### src/rtl/mips_shift_pkg.sv
// ---------------------------------------------------------------------------
// mips_shift_pkg
// Shared definitions for the sequential MIPS shift unit:
//   - datapath / shift-amount widths
//   - shift mode encodings (SRL, SLL, SRA, reserved)
//   - FSM state encoding for the controller
//   - helpers for locating set bits in the shift amount (used when
//     zero-weight stages are skipped)
// ---------------------------------------------------------------------------
package mips_shift_pkg;

    localparam int DATA_W  = 32;
    localparam int SHAMT_W = 5;
    // Stage index 0..SHAMT_W-1 fits in three bits.
    localparam int IDX_W   = 3;

    localparam logic [1:0] SH_SRL = 2'b00;
    localparam logic [1:0] SH_SLL = 2'b01;
    localparam logic [1:0] SH_SRA = 2'b10;
    localparam logic [1:0] SH_RSV = 2'b11;

    typedef enum logic [1:0] {
        ST_IDLE  = 2'b00,
        ST_SHIFT = 2'b01,
        ST_DONE  = 2'b10
    } state_t;

    // Index of the most significant set bit; 0 when no bit is set, which
    // turns an all-zero amount into a single pass-through step at stage 0.
    function automatic logic [IDX_W-1:0] highest_set(input logic [SHAMT_W-1:0] bits);
        logic [IDX_W-1:0] idx;
        idx = '0;
        for (int i = 0; i < SHAMT_W; i++) begin
            if (bits[i]) begin
                idx = IDX_W'(i);
            end
        end
        return idx;
    endfunction

    // Bits of amt strictly below position k.
    function automatic logic [SHAMT_W-1:0] bits_below(input logic [SHAMT_W-1:0] amt,
                                                      input logic [IDX_W-1:0]   k);
        logic [SHAMT_W-1:0] mask;
        mask = (SHAMT_W'(1) << k) - SHAMT_W'(1);
        return amt & mask;
    endfunction

endpackage

### src/rtl/shift_stage.sv
// ---------------------------------------------------------------------------
// shift_stage
// One fixed-distance combinational shift stage with an enable bypass.
//   i_data  : value to shift
//   i_en    : 1 = shift by SI, 0 = pass i_data through unchanged
//   i_mode  : SRL / SLL / SRA (reserved code behaves as SRL here; the
//             controller forces the final result to zero for it)
//   o_data  : shifted (or bypassed) value
// ---------------------------------------------------------------------------
module shift_stage
#(
    parameter int DATA_W = 32,
    parameter int SI     = 1
)
(
    input  logic [DATA_W-1:0] i_data,
    input  logic              i_en,
    input  logic [1:0]        i_mode,
    output logic [DATA_W-1:0] o_data
);
    import mips_shift_pkg::*;

    logic signed [DATA_W-1:0] w_signed_in;

    assign w_signed_in = $signed(i_data);

    always_comb begin
        o_data = i_data;
        if (i_en) begin
            case (i_mode)
                SH_SLL:  o_data = i_data << SI;
                // Arithmetic shift replicates bit DATA_W-1 of the running
                // value, which still carries the original sign.
                SH_SRA:  o_data = $unsigned(w_signed_in >>> SI);
                default: o_data = i_data >> SI;
            endcase
        end
    end

endmodule

### src/rtl/shift_seq_ctrl.sv
// ---------------------------------------------------------------------------
// shift_seq_ctrl
// Sequential SLL/SRL/SRA unit for the MIPS execute stage. The shift amount
// is applied as binary-weighted steps (16, 8, 4, 2, 1), one step per clock,
// each enabled by the matching shamt bit.
//
// Ports:
//   clk     in   system clock, rising edge
//   reset   in   synchronous active-high reset
//   start   in   request pulse, only sampled in IDLE
//   a       in   operand to shift
//   shamt   in   shift amount 0..31
//   mode    in   00 SRL, 01 SLL, 10 SRA, 11 reserved (result 0)
//   busy    out  high while an operation is in progress
//   done    out  one-cycle completion pulse
//   result  out  shifted value, held until the next completion or reset
//
// Parameters:
//   DATA_W     datapath width (only 32 supported)
//   SHAMT_W    shift-amount width (log2(DATA_W))
//   EARLY_EXIT 0 = visit every stage (fixed 5-cycle latency)
//              1 = visit only stages whose shamt bit is set
// ---------------------------------------------------------------------------
module shift_seq_ctrl
#(
    parameter int DATA_W     = 32,
    parameter int SHAMT_W    = 5,
    parameter int EARLY_EXIT = 0
)
(
    input  logic               clk,
    input  logic               reset,
    input  logic               start,
    input  logic [DATA_W-1:0]  a,
    input  logic [SHAMT_W-1:0] shamt,
    input  logic [1:0]         mode,
    output logic               busy,
    output logic               done,
    output logic [DATA_W-1:0]  result
);
    import mips_shift_pkg::*;

    state_t             r_state;
    state_t             w_next_state;

    logic [DATA_W-1:0]  r_acc;
    logic [SHAMT_W-1:0] r_amt;
    logic [1:0]         r_md;
    logic [IDX_W-1:0]   r_idx;
    logic [DATA_W-1:0]  r_result;

    logic [DATA_W-1:0]  w_stage [SHAMT_W];
    logic [DATA_W-1:0]  w_step;
    logic [IDX_W-1:0]   w_first_idx;
    logic [IDX_W-1:0]   w_next_idx;
    logic               w_last;

    // Stage g shifts by 2^g; all stages see the same accumulator and the
    // one selected by the current index is written back.
    for (genvar g = 0; g < SHAMT_W; g++) begin : g_stage
        shift_stage #(
            .DATA_W (DATA_W),
            .SI     (1 << g)
        ) u_stage (
            .i_data (r_acc),
            .i_en   (r_amt[g]),
            .i_mode (r_md),
            .o_data (w_stage[g])
        );
    end

    assign w_step = w_stage[r_idx];

    // Stage sequencing: fixed countdown, or jump between set bits only.
    always_comb begin
        if (EARLY_EXIT != 0) begin
            w_first_idx = highest_set(shamt);
            w_last      = (bits_below(r_amt, r_idx) == '0);
            w_next_idx  = highest_set(bits_below(r_amt, r_idx));
        end else begin
            w_first_idx = IDX_W'(SHAMT_W - 1);
            w_last      = (r_idx == '0);
            w_next_idx  = r_idx - IDX_W'(1);
        end
    end

    // FSM state register
    always_ff @(posedge clk) begin
        if (reset) begin
            r_state <= ST_IDLE;
        end else begin
            r_state <= w_next_state;
        end
    end

    // FSM next-state logic
    always_comb begin
        w_next_state = r_state;
        case (r_state)
            ST_IDLE:  if (start)  w_next_state = ST_SHIFT;
            ST_SHIFT: if (w_last) w_next_state = ST_DONE;
            ST_DONE:              w_next_state = ST_IDLE;
            default:              w_next_state = ST_IDLE;
        endcase
    end

    // FSM outputs
    always_comb begin
        busy = (r_state == ST_SHIFT);
        done = (r_state == ST_DONE);
    end

    // Operand latch, accumulator and result registers
    always_ff @(posedge clk) begin
        if (reset) begin
            r_acc    <= '0;
            r_amt    <= '0;
            r_md     <= '0;
            r_idx    <= '0;
            r_result <= '0;
        end else begin
            case (r_state)
                ST_IDLE: begin
                    if (start) begin
                        r_acc <= a;
                        r_amt <= shamt;
                        r_md  <= mode;
                        r_idx <= w_first_idx;
                    end
                end
                ST_SHIFT: begin
                    r_acc <= w_step;
                    if (w_last) begin
                        r_result <= (r_md == SH_RSV) ? '0 : w_step;
                    end else begin
                        r_idx <= w_next_idx;
                    end
                end
                default: begin
                end
            endcase
        end
    end

    assign result = r_result;

endmodule
### config.mk
export PLATFORM = ihp-sg13g2
export DESIGN_NAME = shift_seq_ctrl
export DESIGN_NICKNAME = d
export VERILOG_FILES = /design/src/rtl/mips_shift_pkg.sv /design/src/rtl/shift_stage.sv /design/src/rtl/shift_seq_ctrl.sv
export SDC_FILE = /design/constraint.sdc
export NUM_CORES = 1
export LEC_CHECK = 0
export BUFFER_PORTS_ARGS = -buffer_cell sg13g2_buf_1
export CAP_MARGIN = 40
export CORE_MARGIN = 20
export CORE_UTILIZATION = 40
export DETAILED_ROUTE_END_ITERATION = 7
export PLACE_DENSITY = 0.61
export SKIP_LAST_GASP = 1
export SLEW_MARGIN = 0
export SYNTH_ARGS = -nofsm -noshare
export SYNTH_HDL_FRONTEND = slang
export SYNTH_HIERARCHICAL = 1
export SYNTH_SLANG_ARGS = --single-unit
### constraint.sdc
create_clock -name clk -period 1.7 [get_ports clk]
set_clock_uncertainty 0.2 [all_clocks]
set_input_delay 0.17 -clock clk [delete_from_list [all_inputs] [get_ports clk]]
set_output_delay 0.17 -clock clk [all_outputs]
set_load 0.05 [all_outputs]
==> impl_results.md, run 1 <==
- Status: finished with violations
- Failing checks: max-fanout violations
- Wire per inst: 28.3 um
- Critical Path Most Common Cell: dlygate4sd3_1
- Flops & latches, synth: 76
- Yosys top cell by area: mux2_1
- Cells after DPL: 1219
- Remaining Overflow, GRT: 0
- Worst Path Arrival: 1640 ps
- PD cells: 368 mW/mm^2
- Metal3 wire len: 16800 um
- I/O pins: 76
- CP max stage cell: dlygate4sd3_1
- Total design power: 6.71 mW
- RSZ-0062 raised after global routing: true
- Placed inst area: 0.0165 mm^2
- Clk sinks: 76
- F_max: 0.606 GHz
- Wl on Metal2: 18500 um
- Netlist Area Pre-Place: 0.0147 mm^2
- Critical-path maximum fanout: 8
- Worst vdd rail ir drop: 20.5 mV
- First-iteration detailed-routing DRC count: 490
- Net Switching: 1.72 mW
- Non-Filler Instances: 1302
- Vias in the first global route: 8119
- Metal4 routed WL: 1450 um
- Syn-to-layout area delta: 24.1%
- Layout cell share with drive strength beyond 1: 11.6%
- Drc violations: 0
- Least-Margin Pin Slew: 365 ps
- Final instance area: 0.0182 mm^2
- Placeable Area: 0.0354 mm^2
- Num CTS Buffers: 17
- Setup Crit Path Kind: flop to flop
- Type of origin of the critical path: flop
- Worst hold path type: flop to flop
- Worst Hold Margin: 78.2 ps
- CTS tree: built
- CTS Buffer Depth: 2
- DRT antenna net count: 0
- Max cap viols: 0
- Initial Util: 41.4%
- Distinct cells, synth: 29
- Root buf cell: buf_8
- First-pass GRT wire length: 57300 um
- Cells after Synth: 937
- Sequential share of the synthesized area: 25.4%
- Count leader, synth: mux2_1
- Synth top cells by count: 255 x mux2_1, 108 x nand3_1, 102 x o21ai_1
- Leakage: 1190 nW
- Setup violators final: 0
- Die area: 0.0536 mm^2
- Syn_area_per_cell: 15.7 um^2
- Rel. slew slack: 85.5%
- Final GP Congestion: 0.529
- Combinational share of power: 28.6%
- CP Cell Sequence: nor3_2 > nand2_1 > dlygate4sd3_1 > a21oi_1 > dlygate4sd3_1
- Htree depth: 4
- Crit path largest cell delay: 390 ps
- Worst Path Required: 1690 ps
- Share of the synthesized area in the top cell type: 31.6%
- Fin nets: 1342
- Worst skew pair latency: 300 ps
- Port bufs: 75
- WL final: 36800 um
- Worst setup EP type: flop
- Die Ht: 231 um
- Post-DP HPWL: 29100 um
- Max-fanout violation count: 1
- First-pass detailed-route iteration total: 4
- Seq pwr share: 40.7%
- Detailed-route via count: 7964
- Yosys warnings: 8
- Inserted Diodes: 0
- Largest net degree at the start of global routing: 17
- Tmin final: 1650 ps
- Area contributors post-synth: mux2_1 32%, dfrbpq_1 25%, nand3_1 6.7%
- Period utilization: 97.1%
- Sw Ratio: 25.6%
- Top FF cell, synth: dfrbpq_1
- Row Count: 49
- Initial antenna violation count: 0
- Final Max Slew Viols: 0
- Total GRT Usage: 9.13%
- Clk slew on worst S/H paths: 30 ps
- Clock power share: 30.7%
- Num tapcells: 0
- Die W: 231 um
- Vias per std cell: 6.12
- P_int: 4.99 mW
- Hold Fails Final Rpt: 0
## placed cells by master, fill, tap and decap left out, types with 3 or more instances in the layout
master	synthesis	layout
nand2_1	89	89
nor2b_1	7	7
nor3_2	31	31
nor2b_2	6	6
and3_1	32	32
nor2_1	38	38
nand3_1	108	108
mux2_2	6	6
mux2_1	255	255
buf_1	28	227
buf_4	8	14
buf_2	25	42
tiehi	1	76
inv_1	32	36
a21oi_1	15	15
dlygate4sd3_1	0	49
dfrbpq_1	76	74
o21ai_1	102	102
nor3_1	3	3
buf_8	18	27
a22oi_1	36	36
buf_16	11	17
## power groups by stage
stage                     sequential, mW  clock [mW]  combinational, mW
after global routing                2.75        2.17               2.07
after floorplan                     2.79           0               1.24
final                               2.73        2.06               1.92
after global placement              2.75           0               1.78
after CTS                           2.73        2.09               1.89
after detailed placement            2.75           0               1.80
## kinds of logic after synthesis
family | after synthesis | synth area share [%]
compound gates | 154 | 9.99
simple gates | 322 | 20.9
mux | 261 | 32.4
flops | 76 | 25.4
buf+inv | 123 | 11.3
other cells | 1 | 0.0495
## routing by layer
metal / share of wire [%] / GRT usage [%]
Metal3: 46 / 15.0
Metal4: 3.9 / 0.0972
Metal5: 0.15 / 0
Metal2: 50 / 22.1
## flip-flops by register name (all words and copies together), names as in the netlist
register and cells:
r_acc 32, result 32, r_amt 5, r_idx 3, r_md 2, r_state 2
## per-stage QoR
step | setup TNS (ps) | util [%] | worst slack, ps
after global placement | -15.6 | 46.6 | -15.6
final | 0 | 51.5 | 48.8
after global routing | -27.2 | 51.5 | -10.5
after floorplan | 0 | - | 113
after CTS | 0 | 51.1 | 23.8
after detailed placement | -28.2 | 46.6 | -12.6
## final cells by class
cell class	count	area [um^2]
Fill cell	2053	17200
Tie cell	76	552
Timing Repair Buffer	359	3690
Inverter	33	181
Multi-Input combinational cell	737	9280
Sequential cell	76	3730
Clock buffer	17	749
Clock inverter	4	21.8
## what timing repair did
action | in CTS | in global routing
endpoints found under the setup margin | 3 | 36
hold buffers | 49 | 0
pin swaps | 0 | 4
setup buffers | 2 | 11
endpoints found under the hold margin | 41 | 0
resized for setup | 0 | 5
## final timing paths
path	depth (start not counted)	start	slack, ps	endpoint
worst min-delay path	2	result[17]$_SDFFE_PP0P_	80	result[17]$_SDFFE_PP0P_
worst max register to register	5	r_state[1]$_SDFFE_PP0P_	50	r_amt[0]$_SDFFE_PP0P_
worst max-delay path	5	r_state[1]$_SDFFE_PP0P_	50	r_amt[0]$_SDFFE_PP0P_
worst min register to register	2	result[17]$_SDFFE_PP0P_	80	result[17]$_SDFFE_PP0P_
## critical path: cells and delay by family (launching register included)
family	cells	cell delay, ps
flip-flops	1	210
AND/OR/NAND/NOR	2	300
AO/OA/AOI/OAI	1	60
buffers and inverters	2	760
No activity file was read; power rests on OpenSTA's default activity.
==> run 2: changes to the inputs <==
--- a/config.mk
+++ b/config.mk
@@ -7,7 +7,6 @@
 export LEC_CHECK = 0
 export BUFFER_PORTS_ARGS = -buffer_cell sg13g2_buf_1
 export CAP_MARGIN = 40
-export CORE_MARGIN = 20
 export CORE_UTILIZATION = 40
 export DETAILED_ROUTE_END_ITERATION = 7
 export PLACE_DENSITY = 0.61
==> constraint.sdc (replaced) <==
create_clock -name clk -period 1.35 [get_ports clk]
set_clock_uncertainty 0.2 [all_clocks]
set_input_delay 0.135 -clock clk [delete_from_list [all_inputs] [get_ports clk]]
set_output_delay 0.135 -clock clk [all_outputs]
set_load 0.05 [all_outputs]
==> run 2 against run 1 <==
- the run ends with max-fanout violations, negative setup slack unresolved
- sequential power rose by 23%
- worst hold slack got worse by 55 ps
- wire length rose by 6.0%
- first-iteration DRC count fell by 1.4%
- final cell count rose by 7.1%
- combinational power rose by 51%
- power rose by 33%
- die area fell by 4.3%
- critical path depth rose by 4
- non-clock buffer count rose by 93
- global-route usage rose by 0.88 points
- critical endpoint is now r_acc[27]$_SDFFE_PP0P_
- largest cell class unchanged
- highest routed layer unchanged
==> impl_results.md, run 2 (synthesis results as in run 1) <==
- WL final: 39000 um (was 36800 um)
- Worst setup EP type: flop (unchanged)
- Detailed-route via count: 8350 (was 7964)
- CP Cell Sequence: nor2b_2 > buf_8 > buf_1 > mux2_1 > mux2_1 > mux2_1 > a22oi_1 > and3_1 > nor3_2 (was nor3_2 > nand2_1 > dlygate4sd3_1 > a21oi_1 > dlygate4sd3_1)
- CTS tree: built (unchanged)
- Clk slew on worst S/H paths: 30 ps (about the same)
- F_max: 0.601 GHz (was 0.606 GHz)
- Post-DP HPWL: 30500 um (was 29100 um)
- Cells after DPL: 1297 (was 1219)
- Setup Crit Path Kind: flop to flop (unchanged)
- Drc violations: 0 (unchanged)
- Worst Path Required: 1340 ps (was 1690 ps)
- Critical-path maximum fanout: 6 (was 8)
- Die area: 0.0513 mm^2 (was 0.0536 mm^2)
- Layout cell share with drive strength beyond 1: 16.6% (was 11.6%)
- Metal3 wire len: 17300 um (was 16800 um)
- Worst vdd rail ir drop: 17.2 mV (was 20.5 mV)
- Final GP Congestion: 0.501 (was 0.529)
- Root buf cell: buf_8 (unchanged)
- First-pass GRT wire length: 59500 um (was 57300 um)
- Row Count: 50 (was 49)
- Remaining Overflow, GRT: 0 (unchanged)
- Failing checks: max-fanout violations, negative setup slack (was max-fanout violations)
- Critical Path Most Common Cell: mux2_1 (was dlygate4sd3_1)
- Non-Filler Instances: 1395 (was 1302)
- Metal4 routed WL: 1740 um (was 1450 um)
- Wl on Metal2: 20000 um (was 18500 um)
- Status: finished with violations (unchanged)
- Leakage: 1170 nW (was 1190 nW)
- Max-fanout violation count: 1 (unchanged)
- Hold Fails Final Rpt: 0 (unchanged)
- Worst skew pair latency: 320 ps (was 300 ps)
- Most common cell after layout, fill and taps aside: mux2_1 (unchanged)
- Die W: 226 um (was 231 um)
- Initial antenna violation count: 0 (unchanged)
- Vias in the first global route: 8652 (was 8119)
- Period utilization: 123% (was 97.1%)
- CP max stage cell: dfrbpq_2 (was dlygate4sd3_1)
- I/O pins: 76 (unchanged)
- Total design power: 8.89 mW (was 6.71 mW)
- Clk sinks: 76 (unchanged)
- PD cells: 445 mW/mm^2 (was 368 mW/mm^2)
- Num tapcells: 0 (unchanged)
- Htree depth: 4 (unchanged)
- DRT antenna net count: 0 (unchanged)
- Placeable Area: 0.0361 mm^2 (was 0.0354 mm^2)
- RSZ-0062 raised after global routing: true (unchanged)
- Fin worst setup slack: -315 ps (was 48.8 ps)
- Num CTS Buffers: 17 (unchanged)
- Wire per inst: 28.0 um (was 28.3 um)
- CTS Buffer Depth: 2 (unchanged)
- Least-Margin Pin Slew: 236 ps (was 365 ps)
- Die Ht: 226 um (was 231 um)
- Port bufs: 75 (unchanged)
- Largest net degree at the start of global routing: 17 (unchanged)
- Inserted Diodes: 0 (unchanged)
- Crit path largest cell delay: 210 ps (was 390 ps)
- Most frequent cells in the layout: 255 x mux2_1, 249 x buf_1, 108 x nand3_1 (was 255 x mux2_1, 227 x buf_1, 108 x nand3_1)
- First-pass detailed-route iteration total: 5 (was 4)
- First-iteration detailed-routing DRC count: 483 (was 490)
- Worst Path Arrival: 1650 ps (was 1640 ps)
- Tmin final: 1660 ps (was 1650 ps)
- Worst hold path type: input port to flop (was flop to flop)
- Total GRT Usage: 10.0% (was 9.13%)
- Rel. slew slack: 90.6% (was 85.5%)
- Type of origin of the critical path: flop (unchanged)
- Setup violators final: 64 (was 0)
- Vias per std cell: 5.99 (was 6.12)
- Max cap viols: 0 (unchanged)
- Fin nets: 1435 (was 1342)
- Syn-to-layout area delta: 36.3% (was 24.1%)
- Final Max Slew Viols: 0 (unchanged)
- Initial Util: 40.6% (was 41.4%)
run 2: cell types whose count changed in the layout (fill, tap and decap cells not counted), sizes merged:
cell	before	now
buf	327	427
dlygate4sd3	49	42
run 2: layer usage:
metal	part of all wire (%)	global-route usage [%]
Metal2	51	24.6
Metal4	4.5	0.299
Metal5	0.16	0
Metal3	44	16.1
run 2: critical path: cells and delay by family (launching register included):
| kind | cells | cell delay (ps) |
|---|---|---|
| buffers and inverters | 2 | 190 |
| AOI/OAI and AO/OA | 1 | 170 |
| and+or+nand+nor | 3 | 350 |
| DFF | 1 | 210 |
| muxes | 3 | 410 |
run 2: cell type report:
type	count	area [um^2]
Fill cell	2034	16100
Multi-Input combinational cell	737	9300
Timing Repair Buffer	452	5450
Sequential cell	76	3730
Clock buffer	17	749
Tie cell	76	552
Inverter	33	181
Clock inverter	4	21.8
run 2: path summary, 6_finish.rpt:
check,slack [ps],from,endpoint,cells past startpoint
worst min register to register,80,result[13]$_SDFFE_PP0P_,result[13]$_SDFFE_PP0P_,2
worst max register to register,-310,r_md[0]$_SDFFE_PP0P_,r_acc[27]$_SDFFE_PP0P_,9
worst min-delay path,20,start,r_amt[3]$_SDFFE_PP0P_,6
worst max-delay path,-310,r_md[0]$_SDFFE_PP0P_,r_acc[27]$_SDFFE_PP0P_,9
run 2: timing repair:
item | in CTS | in global routing
hold buffers | 41 | 1
endpoints found under the hold margin | 43 | 1
gates resized for setup | 17 | 21
pin swaps | 58 | 27
setup buffers | 18 | 19
setup endpoints to repair | 64 | 69
run 2: power by group:
group | internal (mW) | switching, mW
sequential | 3.26 | 0.118
clock | 1.78 | 0.835
combinational | 1.56 | 1.33
run 2: metrics by stage:
step / setup WS, ps / TNS, ps / hold WS, ps / cell area, um^2 / util (%)
after global placement: -239 / -11860 / 69.7 / 17900 / 49.6
after detailed placement: -309 / -14670 / 74.4 / 17900 / 49.6
final: -315 / -14820 / 23.6 / 20000 / 55.4
after CTS: -274 / -12990 / -46.0 / 19700 / 54.6
after floorplan: -165 / -6200 / -12.3 / 15200 / -
after global routing: -426 / -21490 / 4.19 / 20000 / 55.4
==> run 3: changes to the inputs <==
--- a/config.mk
+++ b/config.mk
@@ -9,6 +9,7 @@
 export CAP_MARGIN = 40
 export CORE_UTILIZATION = 40
 export DETAILED_ROUTE_END_ITERATION = 7
+export HOLD_SLACK_MARGIN = 0.06
 export PLACE_DENSITY = 0.61
 export SKIP_LAST_GASP = 1
 export SLEW_MARGIN = 0
==> run 3 against run 2 <==
- the run still ends with max-fanout violations, negative setup slack unresolved
- critical path depth unchanged
- power about the same
- non-clock buffer count unchanged
- critical path type unchanged
- largest power group unchanged
==> impl_results.md, run 3 (synthesis results as in run 1) <==
- Status: finished with violations (unchanged)
- Failing checks: max-fanout violations, negative setup slack (unchanged)
- Cells after DPL: 1297 (unchanged)
- Clk sinks: 76 (unchanged)
- Placed inst area: 0.0179 mm^2 (unchanged)
- Leakage: 1170 nW (unchanged)
- Setup Crit Path Kind: flop to flop (unchanged)
- Syn-to-layout area delta: 36.3% (unchanged)
- Clock power share: 29.5% (about the same)
- First-pass GRT wire length: 59500 um (unchanged)
- Hold Fails Final Rpt: 0 (unchanged)
- Combinational share of power: 32.5% (about the same)
- Root buf cell: buf_8 (unchanged)
- Seq pwr share: 38.0% (about the same)
- Worst vdd rail ir drop: 17.2 mV (about the same)
- Vias per std cell: 5.93 (was 5.99)
- Worst hold path type: flop to flop (was input port to flop)
- Initial antenna violation count: 0 (unchanged)
- Largest net degree at the start of global routing: 17 (unchanged)
- WL final: 39000 um (about the same)
- Max cap viols: 0 (unchanged)
- Layout cell share with drive strength beyond 1: 16.6% (unchanged)
- DRT antenna net count: 0 (unchanged)
- Fin worst setup slack: -297 ps (was -315 ps)
- Initial Util: 40.6% (unchanged)
- GR Util Metal3: 16.1% (unchanged)
- Worst skew pair latency: 320 ps (about the same)
- Wire per inst: 28.0 um (about the same)
- Tmin final: 1650 ps (was 1660 ps)
- Remaining Overflow, GRT: 0 (unchanged)
- Die Ht: 226 um (unchanged)
- RSZ-0062 raised after global routing: true (unchanged)
- Inserted Diodes: 0 (unchanged)
- P_int: 6.60 mW (about the same)
- First-iteration detailed-routing DRC count: 476 (was 483)
- Port bufs: 75 (unchanged)
- CTS tree: built (unchanged)
- Drc violations: 0 (unchanged)
- Number of fill cells in the layout: 2034 (unchanged)
- I/O pins: 76 (unchanged)
- Worst Path Required: 1350 ps (was 1340 ps)
- Num CTS Buffers: 17 (unchanged)
- Net Switching: 2.28 mW (was 2.29 mW)
- Critical-path maximum fanout: 6 (unchanged)
- Clk slew on worst S/H paths: 30 ps (about the same)
- Least-Margin Pin Slew: 238 ps (was 236 ps)
- Final GP Congestion: 0.501 (unchanged)
- Row Count: 50 (unchanged)
- Rel. slew slack: 90.5% (was 90.6%)
- Post-DP HPWL: 30500 um (unchanged)
- Setup violators final: 66 (was 64)
- Type of origin of the critical path: flop (unchanged)
- Detailed-route via count: 8276 (was 8350)
- Metal2 Usage GRT: 24.6% (unchanged)
- Placeable Area: 0.0361 mm^2 (unchanged)
- Num tapcells: 0 (unchanged)
- Max-fanout violation count: 1 (unchanged)
- Metal4 usage: 0.299% (unchanged)
- Total GRT Usage: 10.0% (unchanged)
- CTS Buffer Depth: 2 (unchanged)
- Non-Filler Instances: 1395 (unchanged)
- Die W: 226 um (unchanged)
- Vias in the first global route: 8652 (unchanged)
- Die area: 0.0513 mm^2 (unchanged)
- PD cells: 444 mW/mm^2 (was 445 mW/mm^2)
- Most common cell after layout, fill and taps aside: mux2_1 (unchanged)
- Worst Hold Margin: 77.4 ps (was 23.6 ps)
- Fin nets: 1435 (unchanged)
- Final Max Slew Viols: 0 (unchanged)
- Worst Path Arrival: 1650 ps (about the same)
- First-pass detailed-route iteration total: 5 (unchanged)
- F_max: 0.607 GHz (was 0.601 GHz)
- Final instance area: 0.0200 mm^2 (unchanged)
- Htree depth: 4 (unchanged)
- Sw Ratio: 25.7% (about the same)
- Worst setup EP type: flop (unchanged)
- Top Usage Layer GRT: Metal2 (unchanged)
- Period utilization: 122% (was 123%)
- Most frequent cells in the layout: 255 x mux2_1, 249 x buf_1, 108 x nand3_1 (unchanged)
==> run 3: final cells by class <==
class / instances / area, um^2 / area share, %
clock buffer: 17 / 749 / 3.75
clock inverter: 4 / 21.8 / 0.109
inverter: 33 / 181 / 0.908
multi-input combinational: 737 / 9300 / 46.5
sequential: 76 / 3730 / 18.6
tie: 76 / 552 / 2.76
timing repair buffer: 452 / 5450 / 27.3
==> run 3: metrics by stage <==
step | total power, mW | util, % | worst slack (ps) | TNS (ps)
after floorplan | 5.08 | - | -165 | -6200
after detailed placement | 6.07 | 49.6 | -309 | -14670
after global placement | 6.02 | 49.6 | -239 | -11860
final | 8.88 | 55.4 | -297 | -14930
after CTS | 8.84 | 54.6 | -274 | -12990
after global routing | 9.26 | 55.4 | -426 | -21910
==> run 3: timing repair <==
action / in CTS / in global routing
gates resized for setup: 17 / 21
setup endpoints to repair: 64 / 69
setup buffers: 18 / 19
pin swaps: 58 / 27
endpoints found under the hold margin: 49 / 7
hold buffers: 41 / 1
==> run 3: critical path, cell delays in order (launching register included) <==
cell and delay, ps:
dfrbpq_2 210, nor2b_2 210, buf_8 130, buf_2 80
mux2_1 160, mux2_1 120, mux2_1 120, a22oi_1 120
and3_1 160, nor3_2 30
==> run 3: path summary, 6_finish.rpt <==
check                          startpoint                      end  slack [ps]  depth (start not counted)
hold / removal    result[13]$_SDFFE_PP0P_  result[13]$_SDFFE_PP0P_          80                          2
setup / recovery     r_md[0]$_SDFFE_PP0P_   r_acc[10]$_SDFFE_PP0P_        -300                          9
hold reg to reg   result[13]$_SDFFE_PP0P_  result[13]$_SDFFE_PP0P_          80                          2
setup reg to reg     r_md[0]$_SDFFE_PP0P_   r_acc[10]$_SDFFE_PP0P_        -300                          9
==> run 3: layer usage <==
layer / wire length (um) / part of all wire (%) / up-vias
Metal5: 18 / 0.046 / -
Metal4: 1950 / 5.0 / 2
Metal3: 17200 / 44 / 268
Metal2: 19800 / 51 / 3750
Metal1: - / - / 4256
==> run 3: power groups by stage <==
| stage | clock [mW] | sequential, mW | combinational (mW) |
|---|---|---|---|
| 2_1_floorplan | 0 | 3.52 | 1.57 |
| 3_3_place_gp | 0 | 3.40 | 2.62 |
| 3_5_place_dp | 0 | 3.40 | 2.67 |
| 4_1_cts | 2.66 | 3.37 | 2.81 |
| 5_1_grt | 2.77 | 3.39 | 3.10 |
| 6_report | 2.62 | 3.37 | 2.89 |
